**src/rtl/stage_out_tx_pkg.sv**
```systemverilog
// Shared types for the stage output transmitter: the result word format
// and the frame FSM state encoding.
package stage_out_tx_pkg;

    // 24-bit significand (hidden bit implied) and 8-bit exponent
    typedef struct packed {
        logic        sign;
        logic [7:0]  exponent;
        logic [22:0] mantissa;
    } float_24_8;

    localparam int unsigned FLOAT_W = $bits(float_24_8);

    typedef enum logic {
        StIdle,
        StSend
    } tx_state_e;

    localparam int unsigned FRAMES_W = 8;

endpackage

```
**src/rtl/stage_out_fifo.sv**
```systemverilog
// Word FIFO between the stage datapath and the framer. Full writes are
// dropped unless a pop frees a slot in the same cycle.
module stage_out_fifo
    import stage_out_tx_pkg::*;
#(
    parameter int unsigned DEPTH = 8,
    localparam int unsigned PTR_W = $clog2(DEPTH),
    localparam int unsigned LVL_W = $clog2(DEPTH) + 1
) (
    input  logic             clk,
    input  logic             reset,
    input  logic             push,
    input  float_24_8        wdata,
    input  logic             pop,
    output float_24_8        rdata,
    output logic [LVL_W-1:0] level,
    output logic             drop
);

    float_24_8        mem_q [DEPTH];
    logic [PTR_W-1:0] wptr_q;
    logic [PTR_W-1:0] rptr_q;
    logic [LVL_W-1:0] level_q;
    logic             do_push;
    logic             do_pop;
    logic             is_full;

    assign is_full = (level_q == LVL_W'(DEPTH));
    assign do_pop  = pop && (level_q != '0);
    assign do_push = push && (!is_full || do_pop);
    assign drop    = push && !do_push;

    // Power-of-two depth lets the pointers wrap naturally
    always_ff @(posedge clk or posedge reset) begin
        if (reset) begin
            wptr_q  <= '0;
            rptr_q  <= '0;
            level_q <= '0;
        end else begin
            if (do_push) begin
                wptr_q <= wptr_q + 1'b1;
            end
            if (do_pop) begin
                rptr_q <= rptr_q + 1'b1;
            end
            if (do_push && !do_pop) begin
                level_q <= level_q + 1'b1;
            end else if (do_pop && !do_push) begin
                level_q <= level_q - 1'b1;
            end
        end
    end

    always_ff @(posedge clk) begin
        if (do_push) begin
            mem_q[wptr_q] <= wdata;
        end
    end

    assign rdata = mem_q[rptr_q];
    assign level = level_q;

endmodule

```
**src/rtl/stage_out_tx.sv**
```systemverilog
// Buffers stage results and releases them downstream as whole frames of
// frame_length+1 words, holding each word until it is accepted.
module stage_out_tx
    import stage_out_tx_pkg::*;
#(
    parameter int unsigned DEPTH   = 8,
    parameter int unsigned FRAME_W = 3
) (
    input  logic                    clk,
    input  logic                    reset,
    input  float_24_8               stage_data,
    input  logic                    stage_data_vld,
    input  logic [FRAME_W-1:0]      frame_length,
    output float_24_8               data_out,
    output logic                    data_out_vld,
    output logic                    data_out_fst,
    input  logic                    data_out_rdy,
    output logic [$clog2(DEPTH):0]  fifo_level,
    output logic                    overflow,
    output logic [FRAMES_W-1:0]     frames_sent
);

    tx_state_e             state_q;
    logic [FRAME_W-1:0]    len_q;
    logic [FRAME_W-1:0]    cnt_q;
    logic                  overflow_q;
    logic [FRAMES_W-1:0]   frames_q;
    logic                  pop;
    logic                  drop;
    logic                  frame_ready;
    logic                  last_word;

    stage_out_fifo #(
        .DEPTH (DEPTH)
    ) u_fifo (
        .clk   (clk),
        .reset (reset),
        .push  (stage_data_vld),
        .wdata (stage_data),
        .pop   (pop),
        .rdata (data_out),
        .level (fifo_level),
        .drop  (drop)
    );

    assign pop         = data_out_vld && data_out_rdy;
    assign frame_ready = 32'(fifo_level) >= (32'(frame_length) + 32'd1);
    assign last_word   = (cnt_q == len_q);

    always_ff @(posedge clk or posedge reset) begin
        if (reset) begin
            state_q    <= StIdle;
            len_q      <= '0;
            cnt_q      <= '0;
            overflow_q <= 1'b0;
            frames_q   <= '0;
        end else begin
            if (drop) begin
                overflow_q <= 1'b1;
            end
            unique case (state_q)
                StIdle: begin
                    // Only start once the whole frame is buffered so it never stalls on input
                    if (frame_ready) begin
                        state_q <= StSend;
                        len_q   <= frame_length;
                        cnt_q   <= '0;
                    end
                end
                StSend: begin
                    if (pop) begin
                        if (last_word) begin
                            state_q  <= StIdle;
                            cnt_q    <= '0;
                            frames_q <= frames_q + 1'b1;
                        end else begin
                            cnt_q <= cnt_q + 1'b1;
                        end
                    end
                end
            endcase
        end
    end

    assign data_out_vld = (state_q == StSend);
    assign data_out_fst = data_out_vld && (cnt_q == '0);
    assign overflow     = overflow_q;
    assign frames_sent  = frames_q;

endmodule

```
**config.mk**
```make
export PLATFORM = ihp-sg13g2
export DESIGN_NAME = stage_out_tx
export DESIGN_NICKNAME = d
export VERILOG_FILES = /design/src/rtl/stage_out_tx_pkg.sv /design/src/rtl/stage_out_fifo.sv /design/src/rtl/stage_out_tx.sv
export SDC_FILE = /design/constraint.sdc
export NUM_CORES = 1
export LEC_CHECK = 0
export ABC_AREA = 0
export BUFFER_PORTS_ARGS = -buffer_cell sg13g2_buf_2
export CORE_UTILIZATION = 30
export CTS_BUF_LIST = sg13g2_buf_4
export CTS_CLUSTER_SIZE = 8
export DETAILED_ROUTE_END_ITERATION = 16
export SLEW_MARGIN = 20
export SYNTH_ARGS = -nofsm -noshare
export SYNTH_HDL_FRONTEND = slang
export SYNTH_SLANG_ARGS = --single-unit
export TNS_END_PERCENT = 1
```
**constraint.sdc**
```tcl
create_clock -name clk -period 3.2 [get_ports clk]
set_input_delay 0.32 -clock clk [delete_from_list [all_inputs] [get_ports clk]]
set_output_delay 0.32 -clock clk [all_outputs]
set_load 0.005 [all_outputs]
```
### Yosys cells after proc, flatten, opt, wreduce, memory -nomap -nowiden

Memory sizes are Yosys's and may differ from the RTL's.
Index checks and enable logic that the tools add are counted.

* logic and storage cells: 51
* output and inout port bits: 47
* RAM bits: 256
* memories kept: 1
* input port bits: 39
* register bits: 26

* add/subtract/negate cells: 7
* reduce and logical (&&, ||, !) cells: 17
* eq/ne operators: 4
* magnitude comparators: 1
* bitwise gates (word level): 1
* mux-type cells: 12

Memories
* u_fifo.mem_q: depth 8, width 32, read ports 1, clocked after memory_dff 0, write ports 1, line stage_out_fifo.sv:20 `float_24_8 mem_q [DEPTH];`

Operators by type and width (number)
* $add 3x1->3 const B: 3
* $mux 3: 3
* $add 8x1->8 const B: 1
* $mux 4: 2
* $logic_and 1x1->1: 7
* $pmux 3 s2: 1
* $mux 1: 5
* $add 3x1->4 const B: 1
* $add 4x1->4 const B: 1
* $eq 4x4->1 const B: 1
* $ge 4x4->1: 1
* $reduce_and 2->1: 2
* $reduce_bool 4->1: 1
* $sub 4x1->4 const B: 1
* $eq 3x3->1: 1
* $logic_not 1->1: 3
* $logic_not 3->1: 1
* $reduce_and 3->1: 1
* $ne 2x1->1 const B: 1
* $ne 2x2->1 const B: 1
* $pmux 1 s2: 1
* $reduce_bool 2->1: 1
* $logic_or 1x1->1: 1
* $not 1->1: 1

### Depth between registers and ports, before layout

Gate-level depths: netlist (run 1).

* depth in word-level cells: 8
* depth in mapped cells: 9
* depth with buffers taken out: 5

### Modules after synthesis

Synthesis (run 1) repeated with hierarchy kept, for this count alone.

* cell total of the unflattened synthesis: 846
* area, all modules: 24011.7 um^2

Modules (own cells, without submodules)
* stage_out_fifo: instances 1, cells each 766, area an instance 22543.8 um^2
* stage_out_tx: instances 1, cells each 80, area an instance 1467.8 um^2

### Worst setup path before layout (run 1)

No wires, ideal clock.

* path type: register to output
* start point: reg u_fifo.rptr_q[0]
* end point: out data_out[10] (netlist name)
* data required time: 2880 ps
* path slack: 1816 ps
* arrival: 1064 ps
* path buffers: 3
* stages on the path, launching flop included: 6
* path through: dfrbpq_1 -> buf_1 -> buf_2 -> buf_2 -> mux4_1 -> mux2_1

RTL lines
* start, declared: line stage_out_fifo.sv:22 `logic [PTR_W-1:0] rptr_q;`
* start signal, assigned: line stage_out_fifo.sv:44 `rptr_q <= rptr_q + 1'b1;`
* end, declared: line stage_out_tx.sv:14 `output float_24_8 data_out,`

==> metrics, run 1 <==
global-route wire length before repair=60400 µm; post-DP HPWL=29200 µm; CTS tree=built; Antenna Nets Post-Route=0; root buffer cell=buf_4; Filler Cell Count=4896; Fmax=0.4517 GHz; Final Hold Fails=0; Sw Share=0.2238; Mean Syn Cell Area=28.93 µm²; Syn. warnings=1; Initial Util=0.3038; max-fanout violation count=0; # clock sinks=282; placed cell area=25820 µm²; synth top area cells=dfrbpq_1 (58%), mux2_1 (22%), mux4_1 (10%); Worst Skew=0.01990 ns; post-route cell area=27000 µm²; ant diodes=0; Mapped Area=23990 µm²; initial DRC count=263; startpoint types=register; part of the power in registers=0.570; Clock Latency Late Sink=0.42 ns; Slew HR=0.8245; Max rail drop VDD=6787 µV; aggregate global-route resource usage=0.05152; Post-CTS Setup Bufs=0; PortBufs=85; Clk pwr share=0.124; vias in the first global route=8125; TritonRoute pass-1 iters=4; GP Congestion=0.4658; Hold Path Class=in2reg; n_taps=0; die area=101000 µm²; Top Layer Used=Metal4; Max clock buf depth=3; share of cells above drive strength 1=0.1454; CP required=2.88 ns; Top Ports=86; CP endpoint kind=output pin; synthesis-to-layout area growth=12.57%; layout net count=1259; WL Metal4=229 µm; register area share after synthesis=0.5759; Synth top area share=0.5759; core region area=78950 µm²; htree depth=3; Register Area=13810 µm²; width of the die=317.8 µm; wl on Metal2=21640 µm; Post-CTS Resized=0; Metal3 routed WL=17770 µm; Sw Pwr=0.003057 W; dpl ws=1.135 ns; CP Data Arrival Time=1.89 ns; Via density=5.674; via count=7144; most frequent cells in the layout=mux2_1 (292), dfrbpq_1 (282), tiehi (256); CP Class=reg2out; Final Setup Violations=0; period utilisation layout=0.6918; aggregate routed wire length=39650 µm; clock-pin slew on the worst setup and hold paths=0.05 ns; max_cap viols=0; post-synth top area cell=dfrbpq_1; RSZ-0062 raised after global routing=no; #FFs+latches synth=282; Pwr Density=505.8 nW/µm²; final worst slack=0.9862 ns; Residual DRC=0; CTS Hold Bufs=0; Critical Path Fanout Max=7; area occupied by multi-input gates=8760 µm²; WL per Instance=31.49 µm; Tightest Pin Transition=0.4401 ns; combinational power share=0.306; pins over their slew limit=0; FP Rows=74; setup TNS=0 ns; Reg2Reg Setup Slack=1.30 ns; Tmin final=2.214 ns; CTS Buf Count=60; Internal Power=0.01060 W; commonest non-fill, non-tap cell in the layout=mux2_1; largest net degree at the start of global routing=9; Cells after Synth=829; initial antenna violation count=0; status=completed; chip height=317.8 µm; Distinct cells, synth=34; Pleak=3401 nW; global route total overflow=0
critical path: stages (launching register included):
cell	delay, ns
dfrbpq_1	0.30
buf_1	0.24
buf_1	0.26
buf_1	0.26
mux4_1	0.20
mux2_1	0.13
buf_2	0.08
power groups by stage:
stage | logic (W) | registers [W] | clock network (W)
floorplan | 0.00339 | 0.00758 | 0
global placement | 0.00421 | 0.00783 | 0
detailed placement | 0.00425 | 0.00787 | 0
CTS | 0.00429 | 0.00781 | 0.00173
global route | 0.00457 | 0.00793 | 0.00188
finish | 0.00418 | 0.00778 | 0.00170
final timing paths:
kind	to	from	cells past startpoint
max	data_out[19]	u_fifo.rptr_q[1]	6
min	len_q[1]	frame_length[1]	2
max reg2reg	u_fifo.mem_q[5][15]	data_out_vld	7
min reg2reg	overflow	overflow	1
max in group asynchronous	u_fifo.rptr_q[0]	reset	4
min in group asynchronous	frames_sent[4]	reset	2
metrics by stage:
step                      power [W]  utilization  hold slack [ns]  instances
after global routing        0.01439       0.3420          0.05513       1259
after CTS                   0.01383       0.3420          0.08297       1259
after floorplan             0.01097            -           0.2671       1084
after detailed placement    0.01212       0.3271           0.2772       1158
after global placement      0.01203       0.3271           0.2719       1158
final                       0.01366       0.3420           0.1136       1259
final cells by class:
cell class | instances | share of cell area
clock inverters | 36 | 0.008668
inverters | 7 | 0.001478
clock buffers | 65 | 0.03494
repair buffers | 163 | 0.05006
flip-flops and latches | 282 | 0.5116
tie cells | 256 | 0.06881
multi-input cells | 450 | 0.3244
registers in the layout (all words and copies together) (netlist names):
| register | cells |
|---|---|
| u_fifo.mem_q | 256 |
| frames_sent | 8 |
| u_fifo.level | 4 |
| cnt_q | 3 |
| len_q | 3 |
| u_fifo.rptr_q | 3 |
| u_fifo.wptr_q | 3 |
| data_out_vld | 1 |
| overflow | 1 |
cells in the mapped netlist, drive strengths merged:
| library cell | number |
|---|---|
| xnor2 | 10 |
| o21ai | 7 |
| nor3 | 3 |
| dfrbpq | 282 |
| tiehi | 1 |
| and4 | 2 |
| buf | 89 |
| nor4 | 4 |
| mux2 | 292 |
| or3 | 2 |
| or2 | 1 |
| a21oi | 5 |
| a221oi | 1 |
| nand4 | 7 |
| nor2 | 7 |
| mux4 | 64 |
| and3 | 1 |
| a21o | 3 |
| and2 | 3 |
| nand3 | 8 |
| nand2 | 11 |
| nor2b | 3 |
| xor2 | 9 |
| nand2b | 7 |
| inv | 7 |
cell families after synthesis:
group,count (synthesis),share of synthesized area
muxes,356,0.3225
DFF,282,0.5759
buffers and inverters,96,0.05855
and+or+nand+nor,59,0.02443
xor gates and xnor gates,19,0.01150
AOI/OAI and AO/OA,16,0.006732
other,1,0.0003026
per-layer routing:
metal	up-vias	track usage
Metal1	3882	-
Metal2	3220	0.1257
Metal3	42	0.08411
Metal4	0	0.0001263
Metal5	-	0
(Power assumes the default switching activity.)
==> inputs of run 2 (changes only) <==
Clock period 3.2 ns to 1.9 ns, I/O delays scaled along.
==> run 2 against run 1 <==
  * Flip-flop and latch count unchanged
  * Die area stayed put
  * Critical path type unchanged
  * Clock power rose by 62%
==> metrics, run 2 (synthesis gave the netlist of run 1 again) <==
status=completed; CP Class=reg2out; post-placement cell count=1165; R2R Path End=u_fifo.mem_q[3][11]; share of cells above drive strength 1=0.1581; post-DP HPWL=29510 µm; core region area=78950 µm²; CTS tree=built; Pleak=3372 nW; Tmin final=1.736 ns; pins over their slew limit=0; commonest non-fill, non-tap cell in the layout=mux2_1; initial antenna violation count=0; root buffer cell=buf_4; Top Ports=86; final worst slack=0.1644 ns; most frequent cells in the layout=mux2_1 (292), dfrbpq_1 (281), tiehi (256); CP max stage delay=0.30 ns; Post-CTS Setup Bufs=0; TritonRoute pass-1 iters=6; aggregate global-route resource usage=0.05292; Pwr Density=832.8 nW/µm²; Initial Util=0.3038; CP endpoint kind=output pin; # clock sinks=282; GP Congestion=0.4715; RSZ-0062 raised after global routing=no; Antenna Nets Post-Route=0; Max rail drop VDD=7590 µV; Metal3 routed WL=18360 µm; Slew HR=0.8532; clock-pin slew on the worst setup and hold paths=0.05 ns; period utilisation layout=0.9135; FP Rows=74; layout net count=1301; most used cell, CP=buf_2; initial DRC count=208; Worst setup startpoint=u_fifo.rptr_q[0]; Reg-to-Reg Start=u_fifo.level[2]; Final Hold Fails=0; via count=7308; startpoint types=register; critical path capture point=data_out[31]; WL per Instance=31.18 µm; CP Data Arrival Time=1.55 ns; Residual DRC=0; Finished Layout Cells=1290; chip height=317.8 µm; global-route wire length before repair=62100 µm; Tightest Pin Transition=0.3680 ns; global route total overflow=0; Clock Latency Late Sink=0.42 ns; vias in the first global route=8377; setup TNS=0 ns; dpl ws=0.2243 ns; r2r worst-path depth=7; Reg2Reg Setup Slack=0.26 ns; Filler Cell Count=4836; wl on Metal2=21660 µm; PortBufs=85; Critical Path Fanout Max=8; width of the die=317.8 µm; max-fanout violation count=0; worst-path cell chain=buf_2 > mux4_1 > mux2_1 > buf_2; Power Total=0.02311 W; aggregate routed wire length=40230 µm; CP required=1.71 ns; Critical-path top delay cell=dfrbpq_2; Fmax=0.5762 GHz; Max clock buf depth=3; Top reg by flops=u_fifo.mem_q; WL Metal4=206 µm; CTS Buf Count=59; Final Setup Violations=0; Worst Skew=0.01331 ns; die area=101000 µm²; synthesis-to-layout area growth=15.67%; htree depth=3; ant diodes=0; largest net degree at the start of global routing=9; Hold Path Class=in2reg; n_taps=0; Via density=5.665; Fin Hold WS=0.09521 ns; max_cap viols=0; Largest register FFs=256
-- run 2: metal layers --
layer	GRT usage	part of all wire
Metal2	0.1272	0.54
Metal3	0.08802	0.46
Metal4	0	0.0051
Metal5	0	0
-- run 2: critical path, delay by kind of cell, from the launching register on --
family	cells	cell delay, ns
buffers and inverters	2	0.36
DFF	1	0.30
muxes	2	0.46
-- run 2: how the worst min path moves through the flow --
stage                          start             endpoint  slack, ns  depth (start not counted)
floorplan           u_fifo.wptr_q[0]     u_fifo.wptr_q[0]       0.27                          1
global placement      frames_sent[7]       frames_sent[7]       0.27                          1
detailed placement    frames_sent[7]       frames_sent[7]       0.28                          1
CTS                   stage_data[21]  u_fifo.mem_q[5][21]     0.0008                          2
global route            data_out_rdy             cnt_q[0]       0.06                          4
finish                  data_out_rdy             cnt_q[0]        0.1                          4
-- run 2: where the power goes --
part           switching (W)  total (W)  internal (W)
Combinational        0.00256    0.00723       0.00467
Clock                0.00145    0.00275       0.00130
Sequential           0.00110     0.0131        0.0120
-- run 2: final cells by class --
cell class / instances / area, µm² / area share
clock buffer: 65 / 943.5 / 0.03401
clock inverter: 24 / 141.5 / 0.005101
inverter: 7 / 39.92 / 0.001439
multi-input combinational: 450 / 8760 / 0.3157
sequential: 282 / 13820 / 0.4980
tie: 256 / 1858 / 0.06697
timing repair buffer: 206 / 2185 / 0.07874
-- run 2: stage by stage --
stage,instance area [µm²],utilization
floorplan,25840,-
global placement,26070,0.3302
detailed placement,26070,0.3302
CTS,27610,0.3497
global route,27740,0.3514
finish,27740,0.3514
-- run 2: what timing repair did --
action                     in CTS  in global routing
pin swaps                       0                  0
hold endpoints to repair      118                 53
hold buffers                   28                  8
resized for setup               1                  1
setup endpoints to repair       9                  2
==> inputs of run 3 (changes only) <==
Settings changed: GPL_TIMING_DRIVEN set to 0.
==> run 3 against run 2 <==
  * Routed wire length grew 7.4%
  * Clock skew shrank 0.0038 ns
  * Core utilization grew 0.43 points
  * Via count grew 0.53%
  * Total power grew 2.9%
  * Register-to-register slack lost 0.12 ns
  * First-iteration DRC count grew 8.2%
==> metrics, run 3 (synthesis gave the netlist of run 1 again) <==
pins over their slew limit=0; post-route cell area=28080 µm²; worst-path cell chain=buf_2 > buf_8 > buf_8 > buf_4 > buf_8 > mux4_1 > mux2_2 > buf_2; vias in the first global route=8185; CP max stage delay=0.25 ns; RSZ-0062 raised after global routing=yes; dpl ws=-0.3487 ns; chip height=317.8 µm; Pwr Density=846.6 nW/µm²; Fmax=0.5566 GHz; clock-pin slew on the worst setup and hold paths=0.05 ns; status=completed; CP Data Arrival Time=1.61 ns; Sw Share=0.2266; ant diodes=0; Initial Util=0.3038; core region area=78950 µm²; placed cell area=26650 µm²; CP required=1.71 ns; period utilisation layout=0.9456; Top Ports=86; Max clock buf depth=3; Final Hold Fails=0; Hold Path Origin=stage_data[24]; width of the die=317.8 µm; part of the power in registers=0.547; Reg-to-Reg Start=u_fifo.level[0]; share of cells above drive strength 1=0.1586; Core Util, Final=0.3557; final worst slack=0.1034 ns; aggregate global-route resource usage=0.05591; initial antenna violation count=0; global route total overflow=0; Clk pwr share=0.120; post-DP HPWL=32080 µm; synthesis-to-layout area growth=17.08%; most used cell, CP=buf_8; aggregate routed wire length=43200 µm; combinational power share=0.333; CP Class=reg2out; Clock Latency Late Sink=0.40 ns; GP Congestion=0.4703; Antenna Nets Post-Route=0; # clock sinks=282; Critical Path Fanout Max=8; Critical-path top delay cell=mux4_1; max_cap viols=0; root buffer cell=buf_4; Tightest Pin Transition=0.3973 ns; TritonRoute pass-1 iters=4; Internal Power=0.01839 W; htree depth=3; hold depth=2; Residual DRC=0; Slew HR=0.8415; layout net count=1288; Tmin final=1.797 ns; initial DRC count=225; largest net degree at the start of global routing=9; hold worst-path end=u_fifo.mem_q[3][24]; PortBufs=52; r2r worst-path depth=8; Post-CTS Setup Bufs=0; Pleak=3359 nW; FP Rows=74; Largest register FFs=256; Final Setup Violations=0; WL per Instance=33.75 µm; global-route wire length before repair=64350 µm; Via density=5.740; CTS Buf Count=61; CTS tree=built; die area=101000 µm²; Top reg by flops=u_fifo.mem_q; Hold Path Class=in2reg; Reg2Reg Setup Slack=0.14 ns; startpoint types=register; CP endpoint kind=output pin; Sw Pwr=0.005387 W; commonest non-fill, non-tap cell in the layout=mux2_1; R2R Path End=u_fifo.mem_q[6][27]; max-fanout violation count=0; most frequent cells in the layout=mux2_1 (290), dfrbpq_1 (282), tiehi (256); n_taps=0; Max rail drop VDD=16110 µV; Worst Skew=0.009542 ns; via count=7347
-- run 3: cell count changes in the layout (fill, tap and decap cells not counted) --
cell / delta
buf_2: -43
dlygate4sd3_1: -33
buf_1: +25
buf_8: +16
buf_16: +12
buf_4: +8
inv_4: +3
inv_2: +2
mux2_1: -2
mux2_2: +2
dfrbpq_1: +1
dfrbpq_2: -1
-- run 3: final cells by class --
class	instances	area, µm²
Inverter	7	39.92
Tie cell	256	1858
Buffer	89	1406
Clock buffer	65	943.5
Fill cell	4824	50860
Timing Repair Buffer	102	1069
Multi-Input combinational cell	450	8764
Clock inverter	29	188.7
Sequential cell	282	13810
-- run 3: critical path: cells and delay by family, from the launching register on --
kind     cells  cell delay [ns]
flops        1             0.18
buf+inv      6             0.63
mux          2             0.42
-- run 3: timing repair --
action | CTS | global route
setup endpoints to repair | 32 | 67
resized for setup | 43 | 16
hold buffers | 3 | 0
endpoints found under the hold margin | 3 | 0
-- run 3: per-stage QoR --
| step | total power, W | hold slack, ns | setup TNS, ns | instances |
|---|---|---|---|---|
| floorplan | 0.01848 | 0.2671 | 0 | 1084 |
| global placement | 0.02062 | 0.2708 | 0 | 1136 |
| detailed placement | 0.02098 | 0.2820 | -5.385 | 1183 |
| CTS | 0.02399 | 0.04535 | 0 | 1280 |
| global route | 0.02500 | 0.02779 | -0.07437 | 1280 |
| finish | 0.02378 | 0.06674 | 0 | 1280 |
-- run 3: worst max path at each step --
| stage | start | end | depth (start not counted) |
|---|---|---|---|
| global route | u_fifo.rptr_q[0] | data_out[22] | 8 |
| global placement | u_fifo.rptr_q[1] | data_out[12] | 6 |
| floorplan | u_fifo.rptr_q[0] | data_out[10] | 5 |
| detailed placement | u_fifo.rptr_q[0] | data_out[12] | 8 |
| CTS | u_fifo.rptr_q[2] | data_out[15] | 5 |
| finish | u_fifo.rptr_q[0] | data_out[12] | 8 |
-- run 3: metal layers --
metal	GRT usage	routed length, µm	up-vias
Metal1	-	-	3949
Metal2	0.1333	22780	3347
Metal3	0.09378	20010	51
Metal4	0.00008419	408	0
Metal5	0	0	-
-- run 3: power by group through the flow --
stage                     Sequential, W  Combinational (W)  Clock (W)
after floorplan                  0.0128            0.00571          0
after detailed placement         0.0132            0.00783          0
after CTS                        0.0130            0.00806    0.00289
after global placement           0.0130            0.00758          0
after global routing             0.0132            0.00862    0.00313
final                            0.0130            0.00791    0.00284
